File: src/rtl/hazard_ctrl_if.sv
// Bundle between the 5-stage pipeline and hazard_ctrl: stage register/control
// taps toward the unit, enables/flushes/forward selects back to the pipeline.
interface hazard_ctrl_if #(
  parameter int REG_AW = 5,
  parameter int CNT_W  = 16
);
  logic              id_valid;
  logic [REG_AW-1:0] id_rs1;
  logic [REG_AW-1:0] id_rs2;
  logic              id_rs1_used;
  logic              id_rs2_used;
  logic [REG_AW-1:0] ex_rd;
  logic              ex_regwrite;
  logic              ex_memread;
  logic [REG_AW-1:0] mem_rd;
  logic              mem_regwrite;
  logic              mem_req;
  logic              dmem_ready;
  logic [REG_AW-1:0] wb_rd;
  logic              wb_regwrite;
  logic              branch_taken;

  logic [1:0]        fwd_a;
  logic [1:0]        fwd_b;
  logic              id_byp_a;
  logic              id_byp_b;
  logic              pc_write;
  logic              ifid_write;
  logic              idex_bubble;
  logic              flush_ifid;
  logic              flush_idex;
  logic              flush_exmem;
  logic              stall_all;
  logic              mem_err;
  logic [CNT_W-1:0]  stall_cnt;
  logic [CNT_W-1:0]  flush_cnt;

  // Pipeline side: supplies stage state, consumes control.
  modport master (
    output id_valid, id_rs1, id_rs2, id_rs1_used, id_rs2_used,
           ex_rd, ex_regwrite, ex_memread, mem_rd, mem_regwrite,
           mem_req, dmem_ready, wb_rd, wb_regwrite, branch_taken,
    input  fwd_a, fwd_b, id_byp_a, id_byp_b, pc_write, ifid_write,
           idex_bubble, flush_ifid, flush_idex, flush_exmem,
           stall_all, mem_err, stall_cnt, flush_cnt
  );

  // Hazard unit side.
  modport slave (
    input  id_valid, id_rs1, id_rs2, id_rs1_used, id_rs2_used,
           ex_rd, ex_regwrite, ex_memread, mem_rd, mem_regwrite,
           mem_req, dmem_ready, wb_rd, wb_regwrite, branch_taken,
    output fwd_a, fwd_b, id_byp_a, id_byp_b, pc_write, ifid_write,
           idex_bubble, flush_ifid, flush_idex, flush_exmem,
           stall_all, mem_err, stall_cnt, flush_cnt
  );
endinterface

File: src/rtl/hazard_ctrl.sv
// Pipeline hazard unit: EX forwarding selects, WB->ID bypass, load-use stall,
// branch flush and data-memory freeze with watchdog. HAZARD_PERF_EN adds perf counters.
module hazard_ctrl #(
  parameter int REG_AW  = 5,
  parameter int TIMEOUT = 16,
  parameter int CNT_W   = 16
) (
  input logic         clk,
  input logic         reset,
  hazard_ctrl_if.slave bus
);

  localparam int TW  = (TIMEOUT > 32'sd0) ? $clog2(TIMEOUT + 1) : 1;
  localparam int TW1 = TW + 1;
  localparam logic [TW:0] TO_V  = TW1'(TIMEOUT);
  localparam bit          WD_EN = (TIMEOUT > 32'sd0);

  typedef enum logic [1:0] {
    MEM_IDLE = 2'd0,
    MEM_WAIT = 2'd1,
    MEM_ERR  = 2'd2
  } memState_e;

  // Younger producer (currently in EX) takes priority over the one in MEM.
  function automatic logic [1:0] fwdSel(
    input logic [REG_AW-1:0] rs,
    input logic              used,
    input logic [REG_AW-1:0] exRd,
    input logic              exWr,
    input logic [REG_AW-1:0] memRd,
    input logic              memWr
  );
    logic [1:0] sel;
    if (used && exWr && (exRd != {REG_AW{1'b0}}) && (exRd == rs)) begin
      sel = 2'b10;
    end else if (memWr && (memRd != {REG_AW{1'b0}}) && (memRd == rs)) begin
      sel = 2'b01;
    end else begin
      sel = 2'b00;
    end
    return sel;
  endfunction

  memState_e   memState_r;
  memState_e   memStateNext_s;
  logic [TW-1:0] waitCnt_r;
  logic [TW-1:0] waitCntNext_s;
  logic [TW:0]   curWait_s;
  logic        waiting_s;
  logic        timeoutHit_s;
  logic        errState_s;
  logic        fz_s;
  logic        lu_s;
  logic        luA_s;
  logic        luB_s;
  logic [1:0]  fwdA_r;
  logic [1:0]  fwdB_r;
  logic [1:0]  fwdANext_s;
  logic [1:0]  fwdBNext_s;
  logic        pcWrite_s;
  logic        ifidWrite_s;
  logic        idexBubble_s;
  logic        flushAll_s;
  logic        stallAll_s;
  logic        memErr_s;
  logic        bypA_s;
  logic        bypB_s;

  assign waiting_s  = bus.mem_req & ~bus.dmem_ready;
  assign errState_s = (memState_r == MEM_ERR);
  assign fz_s       = waiting_s | errState_s;

  assign luA_s = bus.id_rs1_used & (bus.id_rs1 == bus.ex_rd);
  assign luB_s = bus.id_rs2_used & (bus.id_rs2 == bus.ex_rd);
  assign lu_s  = bus.id_valid & bus.ex_memread & bus.ex_regwrite &
                 (bus.ex_rd != {REG_AW{1'b0}}) & (luA_s | luB_s);

  assign fwdANext_s = fwdSel(bus.id_rs1, bus.id_rs1_used, bus.ex_rd, bus.ex_regwrite,
                             bus.mem_rd, bus.mem_regwrite);
  assign fwdBNext_s = fwdSel(bus.id_rs2, bus.id_rs2_used, bus.ex_rd, bus.ex_regwrite,
                             bus.mem_rd, bus.mem_regwrite);

  // Number of the wait cycle in progress, counting the one being evaluated now.
  always_comb begin
    curWait_s = {TW1{1'b0}};
    if (memState_r == MEM_WAIT) begin
      curWait_s = {1'b0, waitCnt_r} + {{TW{1'b0}}, 1'b1};
    end else begin
      curWait_s = {{TW{1'b0}}, 1'b1};
    end
    timeoutHit_s = WD_EN && waiting_s && (memState_r != MEM_ERR) && (curWait_s >= TO_V);
  end

  // Memory FSM next-state and wait counter.
  always_comb begin
    memStateNext_s = memState_r;
    waitCntNext_s  = waitCnt_r;
    case (memState_r)
      MEM_IDLE: begin
        if (timeoutHit_s) begin
          memStateNext_s = MEM_ERR;
        end else if (waiting_s) begin
          memStateNext_s = MEM_WAIT;
          waitCntNext_s  = curWait_s[TW-1:0];
        end else begin
          waitCntNext_s  = {TW{1'b0}};
        end
      end
      MEM_WAIT: begin
        if (!waiting_s) begin
          memStateNext_s = MEM_IDLE;
          waitCntNext_s  = {TW{1'b0}};
        end else if (timeoutHit_s) begin
          memStateNext_s = MEM_ERR;
        end else if (WD_EN) begin
          waitCntNext_s  = curWait_s[TW-1:0];
        end else begin
          waitCntNext_s  = waitCnt_r;
        end
      end
      MEM_ERR: begin
        memStateNext_s = MEM_ERR;
      end
      default: begin
        memStateNext_s = MEM_IDLE;
        waitCntNext_s  = {TW{1'b0}};
      end
    endcase
  end

  // Memory FSM state and wait counter registers.
  always_ff @(posedge clk or negedge reset) begin
    if (!reset) begin
      memState_r <= MEM_IDLE;
      waitCnt_r  <= {TW{1'b0}};
    end else begin
      memState_r <= memStateNext_s;
      waitCnt_r  <= waitCntNext_s;
    end
  end

  // Pipeline control priority: freeze, then branch flush, then load-use.
  // Reset forces the run values immediately, even against a live freeze.
  always_comb begin
    pcWrite_s    = 1'b1;
    ifidWrite_s  = 1'b1;
    idexBubble_s = 1'b0;
    flushAll_s   = 1'b0;
    stallAll_s   = 1'b0;
    if (!reset) begin
      pcWrite_s    = 1'b1;
      ifidWrite_s  = 1'b1;
    end else if (fz_s) begin
      stallAll_s   = 1'b1;
      pcWrite_s    = 1'b0;
      ifidWrite_s  = 1'b0;
    end else if (bus.branch_taken) begin
      flushAll_s   = 1'b1;
    end else if (lu_s) begin
      pcWrite_s    = 1'b0;
      ifidWrite_s  = 1'b0;
      idexBubble_s = 1'b1;
    end else begin
      pcWrite_s    = 1'b1;
      ifidWrite_s  = 1'b1;
    end
  end

  // Same-cycle WB->ID bypass and error flag.
  always_comb begin
    bypA_s   = reset & bus.id_rs1_used & bus.wb_regwrite &
               (bus.wb_rd != {REG_AW{1'b0}}) & (bus.wb_rd == bus.id_rs1);
    bypB_s   = reset & bus.id_rs2_used & bus.wb_regwrite &
               (bus.wb_rd != {REG_AW{1'b0}}) & (bus.wb_rd == bus.id_rs2);
    memErr_s = reset & (errState_s | timeoutHit_s);
  end

  // Forwarding selects follow the consumer from ID into EX.
  always_ff @(posedge clk or negedge reset) begin
    if (!reset) begin
      fwdA_r <= 2'b00;
      fwdB_r <= 2'b00;
    end else if (fz_s) begin
      fwdA_r <= fwdA_r;
      fwdB_r <= fwdB_r;
    end else if (bus.branch_taken || lu_s) begin
      fwdA_r <= 2'b00;
      fwdB_r <= 2'b00;
    end else begin
      fwdA_r <= fwdANext_s;
      fwdB_r <= fwdBNext_s;
    end
  end

`ifdef HAZARD_PERF_EN
  logic [CNT_W-1:0] stallCnt_r;
  logic [CNT_W-1:0] flushCnt_r;

  // Saturating stall/flush event counters.
  always_ff @(posedge clk or negedge reset) begin
    if (!reset) begin
      stallCnt_r <= {CNT_W{1'b0}};
      flushCnt_r <= {CNT_W{1'b0}};
    end else begin
      if ((stallAll_s || idexBubble_s) && !(&stallCnt_r)) begin
        stallCnt_r <= stallCnt_r + {{(CNT_W-1){1'b0}}, 1'b1};
      end else begin
        stallCnt_r <= stallCnt_r;
      end
      if (flushAll_s && !(&flushCnt_r)) begin
        flushCnt_r <= flushCnt_r + {{(CNT_W-1){1'b0}}, 1'b1};
      end else begin
        flushCnt_r <= flushCnt_r;
      end
    end
  end

  assign bus.stall_cnt = stallCnt_r;
  assign bus.flush_cnt = flushCnt_r;
`else
  assign bus.stall_cnt = {CNT_W{1'b0}};
  assign bus.flush_cnt = {CNT_W{1'b0}};
`endif

  assign bus.fwd_a       = fwdA_r;
  assign bus.fwd_b       = fwdB_r;
  assign bus.id_byp_a    = bypA_s;
  assign bus.id_byp_b    = bypB_s;
  assign bus.pc_write    = pcWrite_s;
  assign bus.ifid_write  = ifidWrite_s;
  assign bus.idex_bubble = idexBubble_s;
  assign bus.flush_ifid  = flushAll_s;
  assign bus.flush_idex  = flushAll_s;
  assign bus.flush_exmem = flushAll_s;
  assign bus.stall_all   = stallAll_s;
  assign bus.mem_err     = memErr_s;

endmodule

File: src/flat_wrapper.sv
// flat-port wrapper written by rule: the top's interface ports become plain ports
module hazard_ctrl_flat 
#(
  parameter int REG_AW  = 5,
  parameter int TIMEOUT = 16,
  parameter int CNT_W   = 16
)
  (clk, reset, bus_id_valid, bus_id_rs1, bus_id_rs2, bus_id_rs1_used, bus_id_rs2_used, bus_ex_rd, bus_ex_regwrite, bus_ex_memread, bus_mem_rd, bus_mem_regwrite, bus_mem_req, bus_dmem_ready, bus_wb_rd, bus_wb_regwrite, bus_branch_taken, bus_fwd_a, bus_fwd_b, bus_id_byp_a, bus_id_byp_b, bus_pc_write, bus_ifid_write, bus_idex_bubble, bus_flush_ifid, bus_flush_idex, bus_flush_exmem, bus_stall_all, bus_mem_err, bus_stall_cnt, bus_flush_cnt);
  hazard_ctrl_if #(.REG_AW(REG_AW), .CNT_W(CNT_W)) bus_i ();
  input logic clk;
  input logic reset;
  input wire logic [$bits(bus_i.id_valid)-1:0] bus_id_valid;
  input wire logic [$bits(bus_i.id_rs1)-1:0] bus_id_rs1;
  input wire logic [$bits(bus_i.id_rs2)-1:0] bus_id_rs2;
  input wire logic [$bits(bus_i.id_rs1_used)-1:0] bus_id_rs1_used;
  input wire logic [$bits(bus_i.id_rs2_used)-1:0] bus_id_rs2_used;
  input wire logic [$bits(bus_i.ex_rd)-1:0] bus_ex_rd;
  input wire logic [$bits(bus_i.ex_regwrite)-1:0] bus_ex_regwrite;
  input wire logic [$bits(bus_i.ex_memread)-1:0] bus_ex_memread;
  input wire logic [$bits(bus_i.mem_rd)-1:0] bus_mem_rd;
  input wire logic [$bits(bus_i.mem_regwrite)-1:0] bus_mem_regwrite;
  input wire logic [$bits(bus_i.mem_req)-1:0] bus_mem_req;
  input wire logic [$bits(bus_i.dmem_ready)-1:0] bus_dmem_ready;
  input wire logic [$bits(bus_i.wb_rd)-1:0] bus_wb_rd;
  input wire logic [$bits(bus_i.wb_regwrite)-1:0] bus_wb_regwrite;
  input wire logic [$bits(bus_i.branch_taken)-1:0] bus_branch_taken;
  output wire logic [$bits(bus_i.fwd_a)-1:0] bus_fwd_a;
  output wire logic [$bits(bus_i.fwd_b)-1:0] bus_fwd_b;
  output wire logic [$bits(bus_i.id_byp_a)-1:0] bus_id_byp_a;
  output wire logic [$bits(bus_i.id_byp_b)-1:0] bus_id_byp_b;
  output wire logic [$bits(bus_i.pc_write)-1:0] bus_pc_write;
  output wire logic [$bits(bus_i.ifid_write)-1:0] bus_ifid_write;
  output wire logic [$bits(bus_i.idex_bubble)-1:0] bus_idex_bubble;
  output wire logic [$bits(bus_i.flush_ifid)-1:0] bus_flush_ifid;
  output wire logic [$bits(bus_i.flush_idex)-1:0] bus_flush_idex;
  output wire logic [$bits(bus_i.flush_exmem)-1:0] bus_flush_exmem;
  output wire logic [$bits(bus_i.stall_all)-1:0] bus_stall_all;
  output wire logic [$bits(bus_i.mem_err)-1:0] bus_mem_err;
  output wire logic [$bits(bus_i.stall_cnt)-1:0] bus_stall_cnt;
  output wire logic [$bits(bus_i.flush_cnt)-1:0] bus_flush_cnt;
  assign bus_i.id_valid = bus_id_valid;
  assign bus_i.id_rs1 = bus_id_rs1;
  assign bus_i.id_rs2 = bus_id_rs2;
  assign bus_i.id_rs1_used = bus_id_rs1_used;
  assign bus_i.id_rs2_used = bus_id_rs2_used;
  assign bus_i.ex_rd = bus_ex_rd;
  assign bus_i.ex_regwrite = bus_ex_regwrite;
  assign bus_i.ex_memread = bus_ex_memread;
  assign bus_i.mem_rd = bus_mem_rd;
  assign bus_i.mem_regwrite = bus_mem_regwrite;
  assign bus_i.mem_req = bus_mem_req;
  assign bus_i.dmem_ready = bus_dmem_ready;
  assign bus_i.wb_rd = bus_wb_rd;
  assign bus_i.wb_regwrite = bus_wb_regwrite;
  assign bus_i.branch_taken = bus_branch_taken;
  assign bus_fwd_a = bus_i.fwd_a;
  assign bus_fwd_b = bus_i.fwd_b;
  assign bus_id_byp_a = bus_i.id_byp_a;
  assign bus_id_byp_b = bus_i.id_byp_b;
  assign bus_pc_write = bus_i.pc_write;
  assign bus_ifid_write = bus_i.ifid_write;
  assign bus_idex_bubble = bus_i.idex_bubble;
  assign bus_flush_ifid = bus_i.flush_ifid;
  assign bus_flush_idex = bus_i.flush_idex;
  assign bus_flush_exmem = bus_i.flush_exmem;
  assign bus_stall_all = bus_i.stall_all;
  assign bus_mem_err = bus_i.mem_err;
  assign bus_stall_cnt = bus_i.stall_cnt;
  assign bus_flush_cnt = bus_i.flush_cnt;
  hazard_ctrl #(.REG_AW(REG_AW), .TIMEOUT(TIMEOUT), .CNT_W(CNT_W)) u_core (.clk(clk), .reset(reset), .bus(bus_i));
endmodule
File: config.mk
export PLATFORM = ihp-sg13g2
export DESIGN_NAME = hazard_ctrl_flat
export DESIGN_NICKNAME = d
export VERILOG_FILES = /design/src/rtl/hazard_ctrl_if.sv /design/src/rtl/hazard_ctrl.sv /design/src/flat_wrapper.sv
export SDC_FILE = /design/constraint.sdc
export NUM_CORES = 1
export LEC_CHECK = 0
export BUFFER_PORTS_ARGS = -buffer_cell sg13g2_buf_1
export CELL_PAD_IN_SITES_DETAIL_PLACEMENT = 0
export CELL_PAD_IN_SITES_GLOBAL_PLACEMENT = 2
export CORE_AREA = 20 20 126 103
export DETAILED_ROUTE_END_ITERATION = 6
export DIE_AREA = 0 0 146 123
export PLACE_DENSITY = 0.85
export SKIP_CTS_REPAIR_TIMING = 1
export SYNTH_ARGS = -nofsm -noshare
export SYNTH_HDL_FRONTEND = slang
export SYNTH_SLANG_ARGS = --single-unit
File: constraint.sdc
create_clock -name clk -period 1.5 [get_ports clk]
set_clock_uncertainty 0.1 [all_clocks]
set_input_delay 0.3 -clock clk [delete_from_list [all_inputs] [get_ports clk]]
set_output_delay 0.3 -clock clk [all_outputs]
set_load 0.02 [all_outputs]
==> reports/results.txt, run 1 <==
status -> finished, violations left
failing checks -> negative setup slack
Routed WL -> 5810 um
share of cells above drive strength 1 -> 12.2%
RSZ-0062 raised after global routing -> yes
Design Area, Final -> 0.00273 mm^2
Worst EP required -> 1.10 ns
Register Area -> 541 um^2
HPWL after DPL -> 5090 um
vias in the first global route -> 1186
Max Fclk -> 651 MHz
initial antenna violation count -> 0
PortBufs -> 50
Yosys cell types -> 25
max-fanout violation count -> 0
TAP cells -> 0
Clock Pin Slew Worst Setup and Hold Paths -> 0.04 ns
most frequent cells in the layout -> buf_1, tielo, xor2_1
area of the multi-input gates -> 0.00117 mm^2
xor and xnor area share after synthesis -> 23.6%
Crit. End Element -> output port
Total Routing Usage GR -> 4.38%
TritonCTS Buffers -> 3
post-synthesis cell count -> 153
via count -> 1080
Worst Tran Pin Value -> 0.199 ns
fin crit share -> 102%
worst-skew pair later-pin latency -> 0.17 ns
compound-cell area share of the yosys netlist -> 8.46%
area grow syn2layout -> 38.2%
post-synthesis average cell area -> 12.9 um^2
filler cell count -> 595
Root Driver -> buf_4
final RePlAce weighted congestion -> 0.523
H-tree depth -> 1
Residual DRC -> 0
DIE WIDTH -> 146 um
placed inst area -> 0.00249 mm^2
peak supply drop -> 1920 uV
Worst Setup Slack, final -> -0.0371 ns
drt wl/cell -> 25.3 um
simple-gate share of the synthesized area -> 25.8%
core area -> 0.00838 mm^2
first-pass GRT wire length -> 8640 um
hold crit path type -> reg -> reg
max_cap viols -> 0
crit path launch type -> input port
# nets final -> 267
vias per std cell -> 4.72
Antenna Cells -> 0
cells along the critical path -> buf_2 > xor2_1 > nor4_2 > nand4_1 > a21oi_2 > nor2b_2 > buf_8
final hold slack -> 0.186 ns
Final Hold Viols -> 0
critical path class -> in -> out
max_slew headroom -> 92.1%
#FFs+latches synth -> 11
largest net degree at the start of global routing -> 9
GRT overflow -> 0
Slew Limit Fails -> 0
Final Setup Violations -> 1
Seq/Total Area, Yosys -> 27.3%
Max stage delay on crit path -> 0.17 ns
IO Count -> 83
PwrDens -> 269 mW/mm^2
Die Height -> 123 um
Placed Instances -> 222
CTS tree -> built
Starting DRT DRC Count -> 43
Die ar. -> 0.0180 mm^2
Static Leak -> 359 nW
largest family of logic cells by synthesized area -> simple AND/OR/NAND/NOR gates
drt first pass iters -> 4
slowest CP cell -> nand4_1
most common cell after layout, fill and taps aside -> buf_1
Period minus WS final -> 1.54 ns
final std cells w/o fill -> 229
mux contribution to synthesized area -> 0%
Post-Syn Area -> 0.00197 mm^2
Syn. warnings -> 1
clk buf depth -> 2
dpl ws -> -0.106 ns
Worst Path Arrival -> 1.14 ns
CTS Sinks -> 11
Initial Util -> 23.5%
Final ANT Viol Nets -> 0
CP Max Fanout -> 2
row cnt -> 21
==> registers in the layout, summed over array words and instances (netlist names) <==
name and cells:
u_core.waitCnt_r 5, u_core.bus.fwd_a 2, u_core.bus.fwd_b 2, u_core.memState_r 2
==> path summary, 6_finish.rpt <==
kind | start | endpoint | slack [ns] | cells past startpoint
max | bus_ex_rd[0] | bus_idex_bubble | -0.04 | 7
min | u_core.bus.fwd_b[0]$_DFFE_PN0N_ | u_core.bus.fwd_b[0]$_DFFE_PN0N_ | 0.19 | 2
max reg2reg | u_core.memState_r[0]$_DFFE_PN0P_ | u_core.bus.fwd_a[0]$_DFFE_PN0N_ | 0.26 | 6
min reg2reg | u_core.bus.fwd_b[0]$_DFFE_PN0N_ | u_core.bus.fwd_b[0]$_DFFE_PN0N_ | 0.19 | 2
max in group asynchronous | reset | u_core.bus.fwd_b[1]$_DFFE_PN0N_ | 0.84 | 3
min in group asynchronous | reset | u_core.waitCnt_r[1]$_DFFE_PN0P_ | 0.25 | 1
==> through the flow <==
step	power (mW)	setup TNS (ns)	utilization [%]
2_1_floorplan	0.523	0	-
3_3_place_gp	0.576	-0.0934	29.7
3_5_place_dp	0.577	-0.189	29.7
4_1_cts	0.719	-0.186	30.3
5_1_grt	0.775	-0.286	32.5
6_report	0.734	-0.0371	32.5
==> kinds of logic (layout without fill, tap and decap cells) <==
kind of cell | Yosys count | count (layout)
flops | 11 | 11
simple gates | 51 | 51
compound gates | 17 | 17
other cells | 1 | 32
buf+inv | 41 | 86
xor+xnor | 32 | 32
==> power breakdown <==
part	total [mW]	internal (mW)	switching [mW]
sequential	0.406	0.402	0.00377
combinational	0.189	0.0801	0.109
clock	0.139	0.0755	0.0636
==> cell type report <==
cell class | instances | area share, %
clock buffers | 3 | 1.60
clock inverters | 1 | 0.200
repair buffers | 76 | 25.6
flip-flops and latches | 11 | 19.8
inverters | 6 | 1.20
multi-input cells | 100 | 43.0
tie cells | 32 | 8.52
==> Yosys cell counts (all sizes together) <==
cell	count	area share (%)
a21o	2	1.3
a21oi	7	3.5
and2	3	1.4
and3	1	0.64
and4	2	1.5
buf	35	13
dfrbpq	11	27
inv	6	1.7
nand2	12	4.6
nand2b	3	1.9
nand3	5	2.3
nand4	4	2.2
nor2	4	1.5
nor2b	3	1.4
nor3	3	1.4
nor4	9	6.1
o21ai	8	3.7
or2	2	0.92
tielo	1	0.37
xnor2	13	9.6
xor2	19	14
==> critical path, delay by kind of cell <==
family	cells	cell delay, ns
compound gates	1	0.11
buf+inv	2	0.15
xor+xnor	1	0.10
simple gates	3	0.46
==> layer usage <==
metal   global-route usage (%)  wire, um  up-vias
Metal5                       0         0        -
Metal2                    11.9      3500      468
Metal1                       -         -      606
Metal4                       0        30        0
Metal3                    6.32      2280        6
Power figures use the tool's default switching activity.
==> run 2, diff against run 1 <==
--- a/config.mk
+++ b/config.mk
@@ -12,6 +12,7 @@
 export DETAILED_ROUTE_END_ITERATION = 6
 export DIE_AREA = 0 0 146 123
 export PLACE_DENSITY = 0.85
+export RECOVER_POWER = 100
 export SKIP_CTS_REPAIR_TIMING = 1
 export SYNTH_ARGS = -nofsm -noshare
 export SYNTH_HDL_FRONTEND = slang
==> run 2 against run 1 <==
Compared with the run above: the run still ends with negative setup slack unresolved; worst setup slack unchanged; final cell count unchanged; total power about the same; core utilization fell by 0.065 points; die area stayed put; sequential share of layout area about the same; flip-flop and latch count unchanged; worst hold slack is the same; combinational power about the same; cell area is 0.20% lower; routed wire length hardly changed; critical path type unchanged; critical endpoint unchanged; largest cell class unchanged; highest routed layer unchanged.
==> reports/results.txt, run 2 (synthesis gave the netlist of run 1 again) <==
# nets final -> 267 (unchanged)
final std cells w/o fill -> 229 (unchanged)
DR WL Metal3 -> 2280 um (about the same)
Residual DRC -> 0 (unchanged)
Total Routing Usage GR -> 4.38% (unchanged)
Period minus WS final -> 1.54 ns (unchanged)
flop2flop setup slack -> 0.26 ns (about the same)
first-pass GRT wire length -> 8640 um (unchanged)
H-tree depth -> 1 (unchanged)
Root Driver -> buf_4
Final Hold Viols -> 0 (unchanged)
max layer used -> Metal4
Antenna Cells -> 0 (unchanged)
worst-skew pair later-pin latency -> 0.17 ns (about the same)
max_slew headroom -> 92.1% (unchanged)
placed inst area -> 0.00249 mm^2 (unchanged)
most common cell after layout, fill and taps aside -> buf_1
TritonCTS Buffers -> 3 (unchanged)
drt first pass iters -> 4 (unchanged)
largest reg by FF count -> u_core.waitCnt_r
Initial Util -> 23.5% (unchanged)
cells along the critical path -> buf_2 > xor2_1 > nor4_2 > nand4_1 > a21oi_2 > nor2b_2 > buf_8
internal power -> 557 uW (about the same)
max-fanout violation count -> 0 (unchanged)
hold crit path type -> reg -> reg
via count -> 1080 (unchanged)
Die ar. -> 0.0180 mm^2 (unchanged)
CP Max Fanout -> 2 (unchanged)
peak supply drop -> 1920 uV (unchanged)
core area -> 0.00838 mm^2 (unchanged)
Worst Setup Slack, final -> -0.0371 ns (unchanged)
Worst EP required -> 1.10 ns (about the same)
fin crit share -> 102% (unchanged)
dpl ws -> -0.106 ns (unchanged)
DIE WIDTH -> 146 um (unchanged)
Die Height -> 123 um (unchanged)
Metal2 WL -> 3500 um (about the same)
setup TNS -> -0.0371 ns (unchanged)
Placed Instances -> 222 (unchanged)
max FFs per register -> 5 (unchanged)
PwrDens -> 270 mW/mm^2 (+0.12%)
Final Setup Violations -> 1 (unchanged)
Static Leak -> 359 nW (about the same)
max_cap viols -> 0 (unchanged)
crit path launch type -> input port
share of cells above drive strength 1 -> 11.8% (-0.44 points)
Sw Share -> 24.0% (about the same)
Reg power frac -> 55.3% (about the same)
vias in the first global route -> 1186 (unchanged)
row cnt -> 21 (unchanged)
GRT overflow -> 0 (unchanged)
Worst Tran Pin Value -> 0.199 ns (unchanged)
critical path class -> in -> out
switching power -> 176 uW (about the same)
slowest CP cell -> nand4_1
Slew Limit Fails -> 0 (unchanged)
largest net degree at the start of global routing -> 9 (unchanged)
Crit. End Element -> output port
Clock Pin Slew Worst Setup and Hold Paths -> 0.04 ns (about the same)
RSZ-0062 raised after global routing -> yes
status -> finished, violations left
area grow syn2layout -> 37.9%
CTS tree -> built
TAP cells -> 0 (unchanged)
Starting DRT DRC Count -> 43 (unchanged)
clk buf depth -> 2 (unchanged)
Max stage delay on crit path -> 0.17 ns (about the same)
PortBufs -> 50 (unchanged)
Worst Path Arrival -> 1.14 ns (about the same)
failing checks -> negative setup slack
initial antenna violation count -> 0 (unchanged)
drt wl/cell -> 25.3 um (about the same)
Max Fclk -> 651 MHz (unchanged)
vias per std cell -> 4.72 (unchanged)
Comb pwr share -> 25.7% (about the same)
Routed WL -> 5800 um (about the same)
final RePlAce weighted congestion -> 0.523 (unchanged)
Design Area, Final -> 0.00272 mm^2 (-0.20%)
Metal4 routed WL -> 30 um (unchanged)
CTS Sinks -> 11 (unchanged)
IO Count -> 83 (unchanged)
power share of the clock group -> 19.0% (about the same)
Final ANT Viol Nets -> 0 (unchanged)
HPWL after DPL -> 5090 um (unchanged)
most frequent cells in the layout -> buf_1, tielo, xor2_1
run 2: worst paths after layout:
path	cells past startpoint	endpoint	start
worst min-delay path	2	u_core.bus.fwd_b[0]$_DFFE_PN0N_	u_core.bus.fwd_b[0]$_DFFE_PN0N_
worst max register to register	6	u_core.bus.fwd_a[0]$_DFFE_PN0N_	u_core.memState_r[0]$_DFFE_PN0P_
worst max-delay path	7	bus_idex_bubble	bus_ex_rd[0]
min in group asynchronous	1	u_core.waitCnt_r[1]$_DFFE_PN0P_	reset
worst min register to register	2	u_core.bus.fwd_b[0]$_DFFE_PN0N_	u_core.bus.fwd_b[0]$_DFFE_PN0N_
max in group asynchronous	3	u_core.bus.fwd_b[1]$_DFFE_PN0N_	reset
run 2: metrics by stage:
stage / hold slack (ns) / util [%] / power (mW)
2_1_floorplan: 0.162 / - / 0.523
3_3_place_gp: 0.174 / 29.7 / 0.576
3_5_place_dp: 0.177 / 29.7 / 0.577
4_1_cts: 0.190 / 30.3 / 0.719
5_1_grt: 0.207 / 32.4 / 0.774
6_report: 0.186 / 32.4 / 0.733
run 2: critical path, delay by kind of cell:
kind	cells	cell delay, ns
buffers and inverters	2	0.15
xor gates and xnor gates	1	0.10
and+or+nand+nor	3	0.46
AOI/OAI and AO/OA	1	0.11
run 2: cell type report:
class / count / area [um^2]
clock buffer: 3 / 43.5
clock inverter: 1 / 5.44
fill: 597 / 5660
inverter: 6 / 32.7
multi-input combinational: 100 / 1170
sequential: 11 / 541
tie: 32 / 232
timing repair buffer: 76 / 699
run 2: power groups by stage:
stage | Sequential [mW] | Combinational (mW) | Clock [mW]
3_3_place_gp | 0.410 | 0.166 | 0
5_1_grt | 0.405 | 0.209 | 0.160
3_5_place_dp | 0.410 | 0.167 | 0
4_1_cts | 0.405 | 0.168 | 0.147
2_1_floorplan | 0.410 | 0.113 | 0
6_report | 0.406 | 0.188 | 0.139
run 2: routing by layer:
layer,vias up,global-route usage [%]
Metal1,606,-
Metal2,468,11.9
Metal3,6,6.32
Metal4,0,0
Metal5,-,0
==> run 3, diff against run 2 <==
--- a/config.mk
+++ b/config.mk
@@ -5,7 +5,7 @@
 export SDC_FILE = /design/constraint.sdc
 export NUM_CORES = 1
 export LEC_CHECK = 0
-export BUFFER_PORTS_ARGS = -buffer_cell sg13g2_buf_1
+export BUFFER_PORTS_ARGS = -buffer_cell sg13g2_buf_2
 export CELL_PAD_IN_SITES_DETAIL_PLACEMENT = 0
 export CELL_PAD_IN_SITES_GLOBAL_PLACEMENT = 2
 export CORE_AREA = 20 20 126 103
==> run 3 against run 2 <==
Compared with the run above: the flow still finishes with violations (negative setup slack); cell area is 0.40% higher; register-to-register slack better by 0.10 ns; critical path depth is 1 higher; first-iteration DRC count is 28% higher; flip-flop and latch count stayed put; via count is 1.8% lower; fmax is 0.71% higher; final cell count is 1.3% lower; combinational power is 3% higher; count of clock-buffer cells in the layout stayed put; largest cell class unchanged; largest power group unchanged; highest routed layer unchanged.
==> reports/results.txt, run 3 (synthesis gave the netlist of run 1 again) <==
Reg2Reg Launch Point -> u_core.waitCnt_r[0]$_DFFE_PN0P_
Core Util, Final -> 32.6% (+0.13 points)
max FFs per register -> 5 (unchanged)
first-pass GRT wire length -> 8300 um (-3.9%)
Die Height -> 123 um (unchanged)
max_slew headroom -> 91.2% (-0.86 points)
Worst Path Arrival -> 1.13 ns (about the same)
largest net degree at the start of global routing -> 8 (-1)
Final Setup Violations -> 3 (+2)
PortBufs -> 50 (unchanged)
Initial Util -> 23.5% (unchanged)
via count -> 1061 (-1.8%)
RSZ-0062 raised after global routing -> yes
area grow syn2layout -> 38.5%
Static Leak -> 362 nW (+0.59%)
hold crit path type -> reg -> reg
H-tree depth -> 1 (unchanged)
fin crit share -> 102% (-0.72 points)
Register-to-Register Path Depth -> 6 (unchanged)
most frequent cells in the layout -> buf_2, tielo, buf_1
drt wl/cell -> 25.8 um (+1.8%)
Die ar. -> 0.0180 mm^2 (unchanged)
initial antenna violation count -> 0 (unchanged)
dpl ws -> -0.0715 ns (+0.0345 ns)
most common cell after layout, fill and taps aside -> buf_2
Slew Limit Fails -> 0 (unchanged)
Period minus WS final -> 1.53 ns (-0.0108 ns)
# nets final -> 264 (-1.1%)
max-fanout violation count -> 0 (unchanged)
worst-skew pair later-pin latency -> 0.17 ns (about the same)
Crit. End Element -> output port
GRT overflow -> 0 (unchanged)
Worst Tran Pin Value -> 0.221 ns (+0.0216 ns)
IO Count -> 83 (unchanged)
drt first pass iters -> 4 (unchanged)
flop2flop setup slack -> 0.36 ns (+0.10 ns)
clk buf depth -> 2 (unchanged)
HPWL after DPL -> 5120 um (+0.62%)
status -> finished, violations left
Routed WL -> 5830 um (+0.50%)
Root Driver -> buf_4
CTS Sinks -> 11 (unchanged)
vias in the first global route -> 1146 (-3.4%)
setup TNS -> -0.0749 ns (-0.0378 ns)
Clock Pin Slew Worst Setup and Hold Paths -> 0.04 ns (about the same)
peak supply drop -> 2500 uV (+30%)
hold path start -> u_core.bus.fwd_a[1]$_DFFE_PN0N_
TAP cells -> 0 (unchanged)
TritonCTS Buffers -> 3 (unchanged)
row cnt -> 21 (unchanged)
CTS tree -> built
Hold EP -> u_core.bus.fwd_a[1]$_DFFE_PN0N_
Residual DRC -> 0 (unchanged)
critical path class -> in -> out
final RePlAce weighted congestion -> 0.522 (-0.25%)
Final Hold Viols -> 0 (unchanged)
share of cells above drive strength 1 -> 25.7% (+14 points)
Antenna Cells -> 0 (unchanged)
Worst Setup Slack, final -> -0.0263 ns (+0.0108 ns)
overall power -> 734 uW (about the same)
PwrDens -> 269 mW/mm^2 (-0.36%)
Starting DRT DRC Count -> 55 (+28%)
max_cap viols -> 0 (unchanged)
hold path cells -> 2 (unchanged)
Max Fclk -> 655 MHz (+0.71%)
failing checks -> negative setup slack
core area -> 0.00838 mm^2 (unchanged)
Final ANT Viol Nets -> 0 (unchanged)
largest reg by FF count -> u_core.waitCnt_r
vias per std cell -> 4.69 (-0.46%)
DIE WIDTH -> 146 um (unchanged)
crit path launch type -> input port
reg-to-reg critical path endpoint -> u_core.waitCnt_r[2]$_DFFE_PN0P_
Total Routing Usage GR -> 4.21% (-0.17 points)
CP Max Fanout -> 2 (unchanged)
Worst EP required -> 1.10 ns (about the same)
run 3: worst max-delay path: stages:
cell     delay, ns
buf_16        0.06
xor2_1        0.10
nor4_2        0.15
nand4_1       0.19
a21oi_2       0.11
buf_2         0.09
nor2_2        0.03
buf_2         0.10
run 3: stage by stage:
stage,std cells,cell area [um^2],hold WS [ns]
global placement,219,2540,0.177
global route,226,2730,0.202
floorplan,184,2200,0.162
CTS,223,2590,0.189
detailed placement,219,2540,0.177
finish,226,2730,0.184
run 3: area by class of cell:
type,count,area [um^2]
inverter,6,32.7
sequential,11,539
clock buffer,3,43.5
multi-input combinational,100,1150
clock inverter,1,5.44
tie,32,232
timing repair buffer,73,724
fill,584,5650
run 3: worst max path at each step:
stage,from,to,slack (ns),cells past startpoint
after global routing,bus_ex_rd[3],bus_ifid_write,-0.09,9
after floorplan,bus_ex_rd[0],bus_pc_write,0.001,6
after detailed placement,bus_ex_rd[0],bus_idex_bubble,-0.07,7
after global placement,bus_ex_rd[0],bus_idex_bubble,-0.02,7
after CTS,bus_ex_rd[0],bus_idex_bubble,-0.07,7
final,bus_id_rs2[2],bus_ifid_write,-0.03,8
run 3: layer usage:
metal	routed length, um	vias up	GRT usage [%]	part of all wire, %
Metal2	3520	453	11.3	60
Metal1	-	600	-	-
Metal3	2270	8	6.14	39
Metal4	40	0	0	0.69
Metal5	0	-	0	0
run 3: where the power goes:
group | total (mW) | switching, mW | internal (mW)
Clock | 0.134 | 0.0585 | 0.0754
Combinational | 0.194 | 0.108 | 0.0868
Sequential | 0.405 | 0.00369 | 0.401
